<file path="src/rtl/ps2_pkg.sv">
// Shared types and constants for the PS/2 receive path.
// Holds the receiver FSM encoding and the frame rejection codes.
package ps2_pkg;

  typedef enum logic [1:0] {
    IDLE,
    DATA,
    PARITY,
    STOP
  } ps2_rx_state_e;

  localparam logic [1:0] ERR_NONE    = 2'b00;
  localparam logic [1:0] ERR_PARITY  = 2'b01;
  localparam logic [1:0] ERR_STOP    = 2'b10;
  localparam logic [1:0] ERR_TIMEOUT = 2'b11;

endpackage

</file>
<file path="src/rtl/ps2_input_filter.sv">
// Pin synchronizer plus glitch filter for one PS/2 line.
// Ports: clk_i, rst_ni (sync, active-low), pin_i (raw async), filt_o.
module ps2_input_filter #(
  parameter int SYNC_STAGES = 2,
  parameter int FILTER_LEN  = 8
) (
  input  logic clk_i,
  input  logic rst_ni,
  input  logic pin_i,
  output logic filt_o
);

  localparam int CW = (FILTER_LEN > 1) ? $clog2(FILTER_LEN) : 1;
  localparam logic [CW-1:0] CNT_LAST = CW'(FILTER_LEN - 1);

  logic [SYNC_STAGES-1:0] sync_q, sync_d;
  logic [CW-1:0]          cnt_q, cnt_d;
  logic                   filt_q, filt_d;
  logic                   synced;

  assign synced = sync_q[SYNC_STAGES-1];
  assign filt_o = filt_q;

  // The filtered level only flips after FILTER_LEN consecutive
  // samples disagree with it; any agreeing sample restarts the run.
  always_comb begin
    sync_d = {sync_q[SYNC_STAGES-2:0], pin_i};
    cnt_d  = '0;
    filt_d = filt_q;
    if (synced != filt_q) begin
      if (cnt_q == CNT_LAST) begin
        filt_d = synced;
      end else begin
        cnt_d = cnt_q + 1'b1;
      end
    end
  end

  always_ff @(posedge clk_i) begin
    if (!rst_ni) begin
      sync_q <= '1;
      cnt_q  <= '0;
      filt_q <= 1'b1;
    end else begin
      sync_q <= sync_d;
      cnt_q  <= cnt_d;
      filt_q <= filt_d;
    end
  end

endmodule

</file>
<file path="src/rtl/ps2_frame_receiver.sv">
// PS/2 device-to-host frame receiver with parity/stop checks and timeout.
// Ports: clk_i, rst_ni, kclk_i, kdata_i -> keycode_o/_valid_o, frame_err_o, err_code_o, busy_o.
module ps2_frame_receiver
  import ps2_pkg::*;
#(
  parameter int SYNC_STAGES    = 2,
  parameter int FILTER_LEN     = 8,
  parameter int TIMEOUT_CYCLES = 20000
) (
  input  logic       clk_i,
  input  logic       rst_ni,
  input  logic       kclk_i,
  input  logic       kdata_i,
  output logic [7:0] keycode_o,
  output logic       keycode_valid_o,
  output logic       frame_err_o,
  output logic [1:0] err_code_o,
  output logic       busy_o
);

  localparam int TW = $clog2(TIMEOUT_CYCLES + 1);
  localparam logic [TW-1:0] TOUT_MAX = TW'(TIMEOUT_CYCLES);

  logic kclk_f, kdata_f, fall, tout_hit;

  ps2_input_filter #(
    .SYNC_STAGES(SYNC_STAGES),
    .FILTER_LEN (FILTER_LEN)
  ) u_kclk (
    .clk_i (clk_i),
    .rst_ni(rst_ni),
    .pin_i (kclk_i),
    .filt_o(kclk_f)
  );

  ps2_input_filter #(
    .SYNC_STAGES(SYNC_STAGES),
    .FILTER_LEN (1)
  ) u_kdata (
    .clk_i (clk_i),
    .rst_ni(rst_ni),
    .pin_i (kdata_i),
    .filt_o(kdata_f)
  );

  ps2_rx_state_e state_q, state_d;
  logic [2:0]    bitcnt_q, bitcnt_d;
  logic [7:0]    shift_q, shift_d;
  logic          par_ok_q, par_ok_d;
  logic [TW-1:0] tout_q, tout_d;
  logic          kclk_prev_q, kclk_prev_d;
  logic [7:0]    keycode_q, keycode_d;
  logic          valid_q, valid_d;
  logic          err_q, err_d;
  logic [1:0]    code_q, code_d;

  assign fall     = kclk_prev_q & ~kclk_f;
  // A fall on the expiry cycle keeps the frame alive.
  assign tout_hit = (state_q != IDLE) && (tout_q == TOUT_MAX) && !fall;

  always_comb begin
    state_d     = state_q;
    bitcnt_d    = bitcnt_q;
    shift_d     = shift_q;
    par_ok_d    = par_ok_q;
    keycode_d   = keycode_q;
    code_d      = code_q;
    valid_d     = 1'b0;
    err_d       = 1'b0;
    kclk_prev_d = kclk_f;

    if (state_q == IDLE || fall) begin
      tout_d = '0;
    end else if (tout_q != TOUT_MAX) begin
      tout_d = tout_q + 1'b1;
    end else begin
      tout_d = tout_q;
    end

    if (tout_hit) begin
      state_d = IDLE;
      err_d   = 1'b1;
      code_d  = ERR_TIMEOUT;
    end else if (fall) begin
      unique case (state_q)
        IDLE: begin
          if (!kdata_f) begin
            state_d  = DATA;
            bitcnt_d = '0;
            shift_d  = '0;
          end
        end
        DATA: begin
          shift_d  = {kdata_f, shift_q[7:1]};
          bitcnt_d = bitcnt_q + 1'b1;
          if (bitcnt_q == 3'd7) begin
            state_d = PARITY;
          end
        end
        PARITY: begin
          par_ok_d = ^{shift_q, kdata_f};
          state_d  = STOP;
        end
        STOP: begin
          state_d = IDLE;
          if (kdata_f && par_ok_q) begin
            keycode_d = shift_q;
            valid_d   = 1'b1;
          end else begin
            err_d  = 1'b1;
            code_d = par_ok_q ? ERR_STOP : ERR_PARITY;
          end
        end
        default: state_d = IDLE;
      endcase
    end
  end

  always_ff @(posedge clk_i) begin
    if (!rst_ni) begin
      state_q     <= IDLE;
      bitcnt_q    <= '0;
      shift_q     <= '0;
      par_ok_q    <= 1'b0;
      tout_q      <= '0;
      kclk_prev_q <= 1'b1;
      keycode_q   <= '0;
      valid_q     <= 1'b0;
      err_q       <= 1'b0;
      code_q      <= ERR_NONE;
    end else begin
      state_q     <= state_d;
      bitcnt_q    <= bitcnt_d;
      shift_q     <= shift_d;
      par_ok_q    <= par_ok_d;
      tout_q      <= tout_d;
      kclk_prev_q <= kclk_prev_d;
      keycode_q   <= keycode_d;
      valid_q     <= valid_d;
      err_q       <= err_d;
      code_q      <= code_d;
    end
  end

  assign keycode_o       = keycode_q;
  assign keycode_valid_o = valid_q;
  assign frame_err_o     = err_q;
  assign err_code_o      = code_q;
  assign busy_o          = (state_q != IDLE);

endmodule
</file>
<file path="config.mk">
export PLATFORM = asap7
export DESIGN_NAME = ps2_frame_receiver
export DESIGN_NICKNAME = d
export VERILOG_FILES = /design/src/rtl/ps2_pkg.sv /design/src/rtl/ps2_input_filter.sv /design/src/rtl/ps2_frame_receiver.sv
export SDC_FILE = /design/constraint.sdc
export NUM_CORES = 1
export LEC_CHECK = 0
export BUFFER_PORTS_ARGS = -buffer_cell BUFx2_ASAP7_75t_R
export CAP_MARGIN = 20
export CORE_MARGIN = 2.5
export CORE_UTILIZATION = 30
export CORNER = TC
export DETAILED_ROUTE_END_ITERATION = 8
export PLACE_DENSITY = 0.57
export SYNTH_ARGS = -nofsm -noshare
export SYNTH_HDL_FRONTEND = slang
export SYNTH_HIERARCHICAL = 1
export SYNTH_MINIMUM_KEEP_SIZE = 0
export SYNTH_SLANG_ARGS = --single-unit
</file>
<file path="constraint.sdc">
# times in ps, capacitances in fF
create_clock -name clk_i -period 528 [get_ports clk_i]
set_input_delay 105.6 -clock clk_i [delete_from_list [all_inputs] [get_ports clk_i]]
set_output_delay 105.6 -clock clk_i [all_outputs]
set_load 1 [all_outputs]
</file>
# == Word-level counts from Yosys, hierarchy flattened ==
# Cells that the tools add are included.
# op_classes
addsub,4
eq_ne,12
mux,17
bitwise_logic,8
n_reduce_logical,23
# op_table
op,n
case mux 8 bit (2 select lines),1
"adder 15 x 1 -> 15 bit, second input constant",1
"== test 15 bit, second input constant",1
"inequality test 15 bit, second input constant",1
two-way mux 2 bit,7
AND reduction 3 bit,4
parity 9 bit,1
two-way mux 8 bit,1
case mux 2 bit (4 select lines),1
AND reduction 4 bit,2
nonzero test 2 bit,4
NOT 1 bit,7
"adder 3 x 1 -> 3 bit, second input constant",2
"== test 3 bit, second input constant",2
"inequality test 2 bit, second input constant",3
case mux 3 bit (2 select lines),1
two-way mux 1 bit,5
"== test 2 bit, second input constant",2
AND reduction 2 bit,2
OR reduction 2 bit,2
OR reduction 4 bit,1
logical AND 1 bit,3
two-way mux 3 bit,1
OR reduction 3 bit,1
other kinds (7),8
# totals
regBits,52
inputBits,4
output_inout_bits,13

# == Logic depth before layout (Yosys ltp) ==
# Gate-level depths: netlist of run 1.
# logic_depth
depth_word,6
mapped_depth,7

# == Modules after synthesis ==
# The synthesis of run 1 kept the hierarchy.
# by_module_without_submodules
module,n_inst,cells_per_inst,area_each_um2,seq_area_each_um2
ps2_frame_receiver,1,210,27.994,12.247
ps2_input_filter at u_kclk,1,21,3.135,1.750
ps2_input_filter at u_kdata,1,12,1.910,1.166

# == Worst setup path before layout of run 1 ==
# OpenSTA, ideal clock, no wires.
# synth_timing
path_type,flip-flop to flip-flop
start,reg tout_q[0]
end,reg tout_q[14]
setup_time_ps,14.9
arrival_ps,267.3
required_ps,513.1
slack_ps,245.8
stages_incl_launch_ff,6
path_buffers,0
synth_period_minus_slack_ps,282.2
cell_sequence,DFFHQNx1 > OR5x1 > OR4x1 > OR4x1 > XNOR2x1 > AND2x4
# synth_between
elab_chain_cells,1
elab_cells_between_ends,2
# synth_lines
item,line,text
"start, declared",ps2_frame_receiver.sv:50,"logic [TW-1:0] tout_q, tout_d;"
"start signal, assigned",ps2_frame_receiver.sv:136,tout_q <= tout_d;
adder 15 x 1 -> 15 bit or inequality test 15 bit (tied branches),"ps2_frame_receiver.sv:75, ps2_frame_receiver.sv:74",
# Parallel ways exist; a longest one is shown, timed or not.
# A chain may end at the register's enable or synchronous reset.

# == Final worst setup path of run 1 ==
# layout_timing
start,reg state_q[1]
end,out busy_o
# layout_between
elab_chain_cells,1
# layout_lines
item,line,text
"start, declared",ps2_frame_receiver.sv:46,"ps2_rx_state_e state_q, state_d;"
"start signal, assigned",ps2_frame_receiver.sv:132,state_q <= state_d;
nonzero test 2 bit,ps2_frame_receiver.sv:149,assign busy_o = (state_q != IDLE);
"end, declared",ps2_frame_receiver.sv:18,output logic busy_o
# Every way passes these cells.

==> impl_metrics.csv, run 1 <==
group,metric,value,unit
timing,fmax,3.27,GHz
grt,use_m2,5.67,%
worst_setup_path,worstSetupPathType,"reg2out",
routing,vias,1923,
routing,dr.pass1.iters,2,
layout,fin_nets,259,
worst_setup_path,arrival,200,ps
timing,clock_skew,7.96,ps
yosys,async_reset_ff_share,0,%
yosys,synth_seq_cells,52,
layout,diodes,0,
timing,finalSetupTns,0,ps
timing,drv_slew,0,
grt,grt_pass1_vias,1771,
worst_setup_path,crit_buf_inv,1,
worst_setup_path,crit_path_top_delay_cell,"DFFHQNx1",
worst_setup_path,worstSetupStartpointType,"flip-flop",
yosys,yosysWarnings,34,
clock_network,cts_hold_buf,0,
clock_network,tritoncts,"built",
layout,area_growth,11.0,%
grt,grt_max_degree,36,
clock_network,clk_latency,60,ps
die,die_h,15.5,µm
worst_setup_path,required,422,ps
worst_setup_path,cp_slowest_stage_delay,87,ps
die,row_count,38,
yosys,yosys.cell_types.count,29,
clock_network,cts_buffer_depth,2,
layout,drive_gt1_share,31.3,%
min_path,min_path_cells,1,
timing,setup_violations,0,
yosys,synth_xor_area_share,5.87,%
routing,drtIter0Drc,32,
clock_network,htree_levels,2,
place,place_ws,227,ps
power,power_density,5290,nW/µm²
outcome,status,"finished, final reports clean",
clock_network,root_buffer,"BUFx2",
routing,via_per_inst,5.79,
routing,wire_per_inst,1.47,µm
clock_network,cts_made_buffers,5,
min_path,hp-class,"reg2reg",
routing,wirelength,488,µm
grt,globalRouteOverflowTotal,0,
routing,ant_nets,0,
timing,rsz0062_at_grt,"no",
job,maxCapViolations,0,
place,placed_cell_area,35.6,µm²
yosys,synth_comb_area_leader,"simple AND/OR/NAND/NOR gates",
place,numPortBuffers,16,
worst_setup_path,crit_path_cell_trace,"NAND2x1 > BUFx2",
yosys,netlist_instances,243,
timing,hold_violations,0,
clock_network,postCtsSetupBuffers,0,
worst_setup_path,path_delay_family,"flip-flops",
die,num_io_pins,17,
worst_setup_path,reg2reg_to,"keycode_o[3]",
yosys,synth_adder_area_share,0,%
yosys,ys_seq_area_share,45.9,%
layout,layout_commonest_cell,"DFFHQNx1",
yosys,synth_ff_type,"DFFHQNx1",
timing,worst_pin_slew,143,ps
grt,grt_pass1_wl,814,µm
timing,slew_headroom,55.2,%
die,chipWidth,15.5,µm
die,initial_utilization,30.9,%
clock_network,cts-resized-gates,0,
worst_setup_path,end_kind,"output pin",
yosys,post_synth.cell_area_avg,0.136,µm²
worst_setup_path,cp_max_fo,10,
layout,final_cell_area,36.7,µm²
yosys,synth_compound_area_share,15.1,%
layout,layout_common_cells,"DFFHQNx1 (52), INVx1 (34), NAND2x1 (26)",
worst_setup_path,regToRegStartpoint,"u_kclk/filt_o",
grt,use_m3,4.61,%
routing,drcViolationCount,0,
grt,grt.total_usage,2.49,%
place,hpwl,352,µm
grt,grt_busiest_layer,"M2",
yosys,synth_area,33.0,µm²
yosys,synth-simple-area-share,25.8,%
layout,fillCellCount,518,
timing,period_needed,306,ps
yosys,syn_nets,247,
worst_setup_path,reg2reg_depth,5,
die,coreArea,107,µm²
clock_network,clock_sinks,52,
power,ir_drop,2.39,mV
worst_setup_path,rrSetupSlack,225,ps
timing,fin_ws,222,ps
die,die_area,240,µm²
grt,grt_use_m4,0.773,%
min_path,min_from,"u_kdata/sync_q[0]",
timing,fin_crit_sh,58.0,%
clock_network,cts.reportedPaths.clkPinSlew,45,ps
power,p_leak,34.1,nW
place,place_congestion,0.498,
min_path,hold_end,"u_kdata/sync_q[1]",
==> logic make-up after synthesis <==
kind of cell    Yosys count
compound gates           42
simple gates             90
buf+inv                  46
xor+xnor                 12
other cells               1
flops                    52
==> worst reg2reg max path, stage delays in order, from the launching register on <==
cell	delay (ps)
DFFHQNx1	71
INVx1	27
OR4x1	52
OR3x1	82
NAND2x1	29
OA211x2	30
==> metal layers <==
layer  routed length (µm)  part of all wire [%]
M6                      0                     0
M5                     21                   4.3
M4                     17                   3.5
M3                    228                    47
M2                    221                    45
M7                      0                     0
==> sequential cells by signal, indices dropped and copies added, names as in the netlist <==
signal and flops:
err_code_o 2, u_kdata/filt_o 1, u_kclk/cnt_q 3, frame_err_o 1
keycode_o 8, bitcnt_q 3, keycode_valid_o 1, kclk_prev_q 1
u_kdata/sync_q 2, u_kdata/cnt_q 1, shift_q 8, state_q 2
par_ok_q 1, tout_q 15, u_kclk/sync_q 2, u_kclk/filt_o 1
==> area by class of cell <==
cell class | count | area (µm²) | share of cell area (%)
repair buffers | 16 | 1.17 | 3.18
clock inverters | 1 | 0.0729 | 0.199
flip-flops and latches | 52 | 15.2 | 41.3
multi-input cells | 144 | 15.5 | 42.1
well taps | 76 | 2.22 | 6.04
inverters | 35 | 1.56 | 4.25
clock buffers | 7 | 1.01 | 2.74
tie cells | 1 | 0.0437 | 0.119
==> power by group <==
group	internal, mW	switching (mW)
registers	0.116	0.000505
logic	0.00111	0.00221
clock network	0.0372	0.0374
==> cells in the mapped netlist, types with 6 or more instances <==
library cell,count,area [µm²]
OAI22x1,8,1.17
OR4x1,6,0.612
AND2x2,10,0.875
BUFx2,10,0.729
AND3x1,15,1.31
OR3x1,8,0.700
DFFHQNx1,52,15.2
INVx1,34,1.49
NAND2x1,26,2.27
OR2x2,8,0.700
OA211x2,14,1.63
OA21x2,8,0.816
XNOR2x2,6,0.962
==> how the worst max path moves through the flow <==
stage	start	to	slack, ps	depth (start not counted)
floorplan	tout_q[0]	tout_q[14]	246	5
global placement	u_kclk/filt_o	keycode_o[3]	229	5
detailed placement	rst_ni	tout_q[13]	227	3
CTS	state_q[1]	busy_o	219	2
global route	u_kclk/filt_o	keycode_o[3]	211	5
finish	state_q[1]	busy_o	222	2
==> stage by stage <==
stage / hold slack, ps / total power, mW / util [%] / std cells
final: 44.6 / 0.194 / 34.3 / 332
after global routing: 47.5 / 0.199 / 34.3 / 332
after CTS: 45.4 / 0.196 / 34.3 / 332
after detailed placement: 46.7 / 0.125 / 33.3 / 324
after global placement: 46.0 / 0.125 / 33.3 / 324
after floorplan: 45.1 / 0.124 / - / 243
No activity file was read; power rests on OpenSTA's default activity.
==> run 2, diff against run 1 <==
clock period = 300 ps   (was 528 ps; I/O delays follow)
==> run 2 against run 1 <==
Net effect:
- sequential power grew 77%
- wire length increased by 3.9%
- critical path type is now reg2reg
- final area is 1.8% higher
- sequential share of layout area fell by 0.73 points
- core utilization rose by 0.61 points
- total power up 56%
- clock-buffer cell count is 1 higher
- non-clock buffer count increased by 12
- sequential cell count is the same
- largest power group unchanged
==> impl_metrics.csv, run 2 (same netlist as run 1, synthesis figures left out) <==
group,metric,value,unit
min_path,hp-class,"in2reg",
clock_network,cts_hold_buf,0,
grt,grt_max_degree,24,
timing,period_needed,274,ps
worst_setup_path,crit_top_cell,"OR4x1",
routing,wirelength,507,µm
routing,vias,1949,
clock_network,postCtsSetupBuffers,0,
die,initial_utilization,30.9,%
layout,largest_reg_flops,15,
timing,finalSetupTns,0,ps
layout,layout_common_cells,"DFFHQNx1 (52), INVx1 (34), NAND2x1 (26)",
timing,slew_headroom,73.2,%
clock_network,cts.reportedPaths.clkPinSlew,46,ps
grt,use_m2,6.09,%
grt,grt_pass1_wl,856,µm
worst_setup_path,end_kind,"flip-flop",
grt,globalRouteOverflowTotal,0,
worst_setup_path,worstSetupStartpointType,"flip-flop",
timing,hold_violations,0,
clock_network,root_buffer,"BUFx2",
worst_setup_path,cp_slowest_stage_delay,71,ps
power,power_density,8110,nW/µm²
worst_setup_path,worstSetupPathType,"reg2reg",
die,num_io_pins,17,
clock_network,tritoncts,"built",
routing,drcViolationCount,0,
power,p_leak,35.8,nW
place,hpwl,372,µm
grt,grt_use_m4,0.773,%
min_path,hold_end,"u_kdata/sync_q[0]",
die,coreArea,107,µm²
worst_setup_path,arrival,321,ps
worst_setup_path,reg2reg_to,"tout_q[14]",
die,die_h,15.5,µm
place,dp_cells,336,
worst_setup_path,path_delay_family,"simple AND/OR/NAND/NOR gates",
timing,worst_pin_slew,85.8,ps
clock_network,htree_levels,2,
layout,max_flop_register,"tout_q",
routing,ant_nets,0,
job,maxCapViolations,0,
grt,use_m3,4.73,%
layout,layout_commonest_cell,"DFFHQNx1",
min_path,min_from,"kdata_i",
worst_setup_path,rrSetupSlack,26,ps
worst_setup_path,reg2reg_depth,5,
timing,fin_crit_sh,91.3,%
place,place_congestion,0.509,
timing,fmax,3.65,GHz
timing,clock_skew,6.40,ps
clock_network,cts-resized-gates,0,
routing,drtIter0Drc,43,
worst_setup_path,crit_buf_inv,0,
worst_setup_path,cp_max_fo,4,
timing,rsz0062_at_grt,"no",
worst_setup_path,crit_path_top_delay_cell,"DFFHQNx1",
timing,finalHoldWorstSlack,9.59,ps
layout,diodes,0,
die,chipWidth,15.5,µm
power,ir_drop,2.57,mV
grt,grt.total_usage,2.65,%
die,die_area,240,µm²
place,numPortBuffers,16,
clock_network,cts_buffer_depth,2,
timing,setup_violations,0,
clock_network,clock_sinks,52,
layout,post_layout_nonfiller_instances,344,
routing,via_per_inst,5.67,
worst_setup_path,regToRegStartpoint,"tout_q[3]",
clock_network,cts_made_buffers,5,
worst_setup_path,crit_path_cell_trace,"OR5x1 > OR4x1 > OR4x1 > XNOR2x1 > AND2x4",
layout,area_growth,13.0,%
grt,grt_pass1_vias,1847,
min_path,min_path_cells,3,
worst_setup_path,required,347,ps
layout,drive_gt1_share,34.3,%
routing,wire_per_inst,1.47,µm
timing,drv_slew,0,
routing,dr.pass1.iters,2,
grt,grt_busiest_layer,"M2",
die,row_count,38,
layout,fin_nets,271,
outcome,status,"finished, final reports clean",
clock_network,clk_latency,59,ps
==> run 2: changes by cell type in the layout (fill, tap and decap cells not counted), sizes merged <==
cell and change:
INV -1, BUF +13
==> run 2: layout make-up <==
| cell class | count | area, µm² |
|---|---|---|
| tie cells | 1 | 0.0437 |
| clock buffers | 8 | 0.627 |
| flip-flops and latches | 52 | 15.2 |
| fillers | 512 | 69.6 |
| well taps | 76 | 2.22 |
| inverters | 35 | 1.56 |
| multi-input cells | 144 | 15.5 |
| repair buffers | 28 | 2.27 |
==> run 2: worst max-delay path by stage <==
stage / start / endpoint / slack (ps) / cells after the start
2_1_floorplan: tout_q[0] / tout_q[14] / 18 / 5
3_3_place_gp: tout_q[2] / tout_q[14] / 34 / 5
3_5_place_dp: tout_q[2] / tout_q[14] / 34 / 5
4_1_cts: tout_q[3] / tout_q[14] / 26 / 5
5_1_grt: state_q[1] / busy_o / 17 / 3
6_report: tout_q[3] / tout_q[14] / 26 / 5
==> run 2: worst min-delay path, delay by kind of cell <==
| kind | cells | cell delay (ps) |
|---|---|---|
| buffers and inverters | 2 | 22 |
| AND/OR/NAND/NOR | 1 | 7 |
==> run 2: stage by stage <==
stage	cell area (µm²)	power, mW	setup WS [ps]	utilization, %
after floorplan	33.0	0.219	17.8	-
after global placement	36.7	0.221	34.1	34.3
after detailed placement	36.7	0.221	34.0	34.3
after CTS	37.3	0.306	25.9	34.9
after global routing	37.3	0.312	17.0	34.9
final	37.3	0.303	26.1	34.9
==> run 2: layer usage <==
metal	share of wire [%]	wire length [µm]
M6	0	0
M3	45	229
M7	0	0
M2	45	229
M4	4.5	23
M5	4.7	24
==> run 2: power breakdown <==
part	internal, mW	total [mW]	leakage [nW]	switching [mW]
Combinational	0.00239	0.00636	23.8	0.00394
Clock	0.0295	0.0918	0.614	0.0623
Sequential	0.204	0.205	11.4	0.000887
Total	0.236	0.303	35.8	0.0671
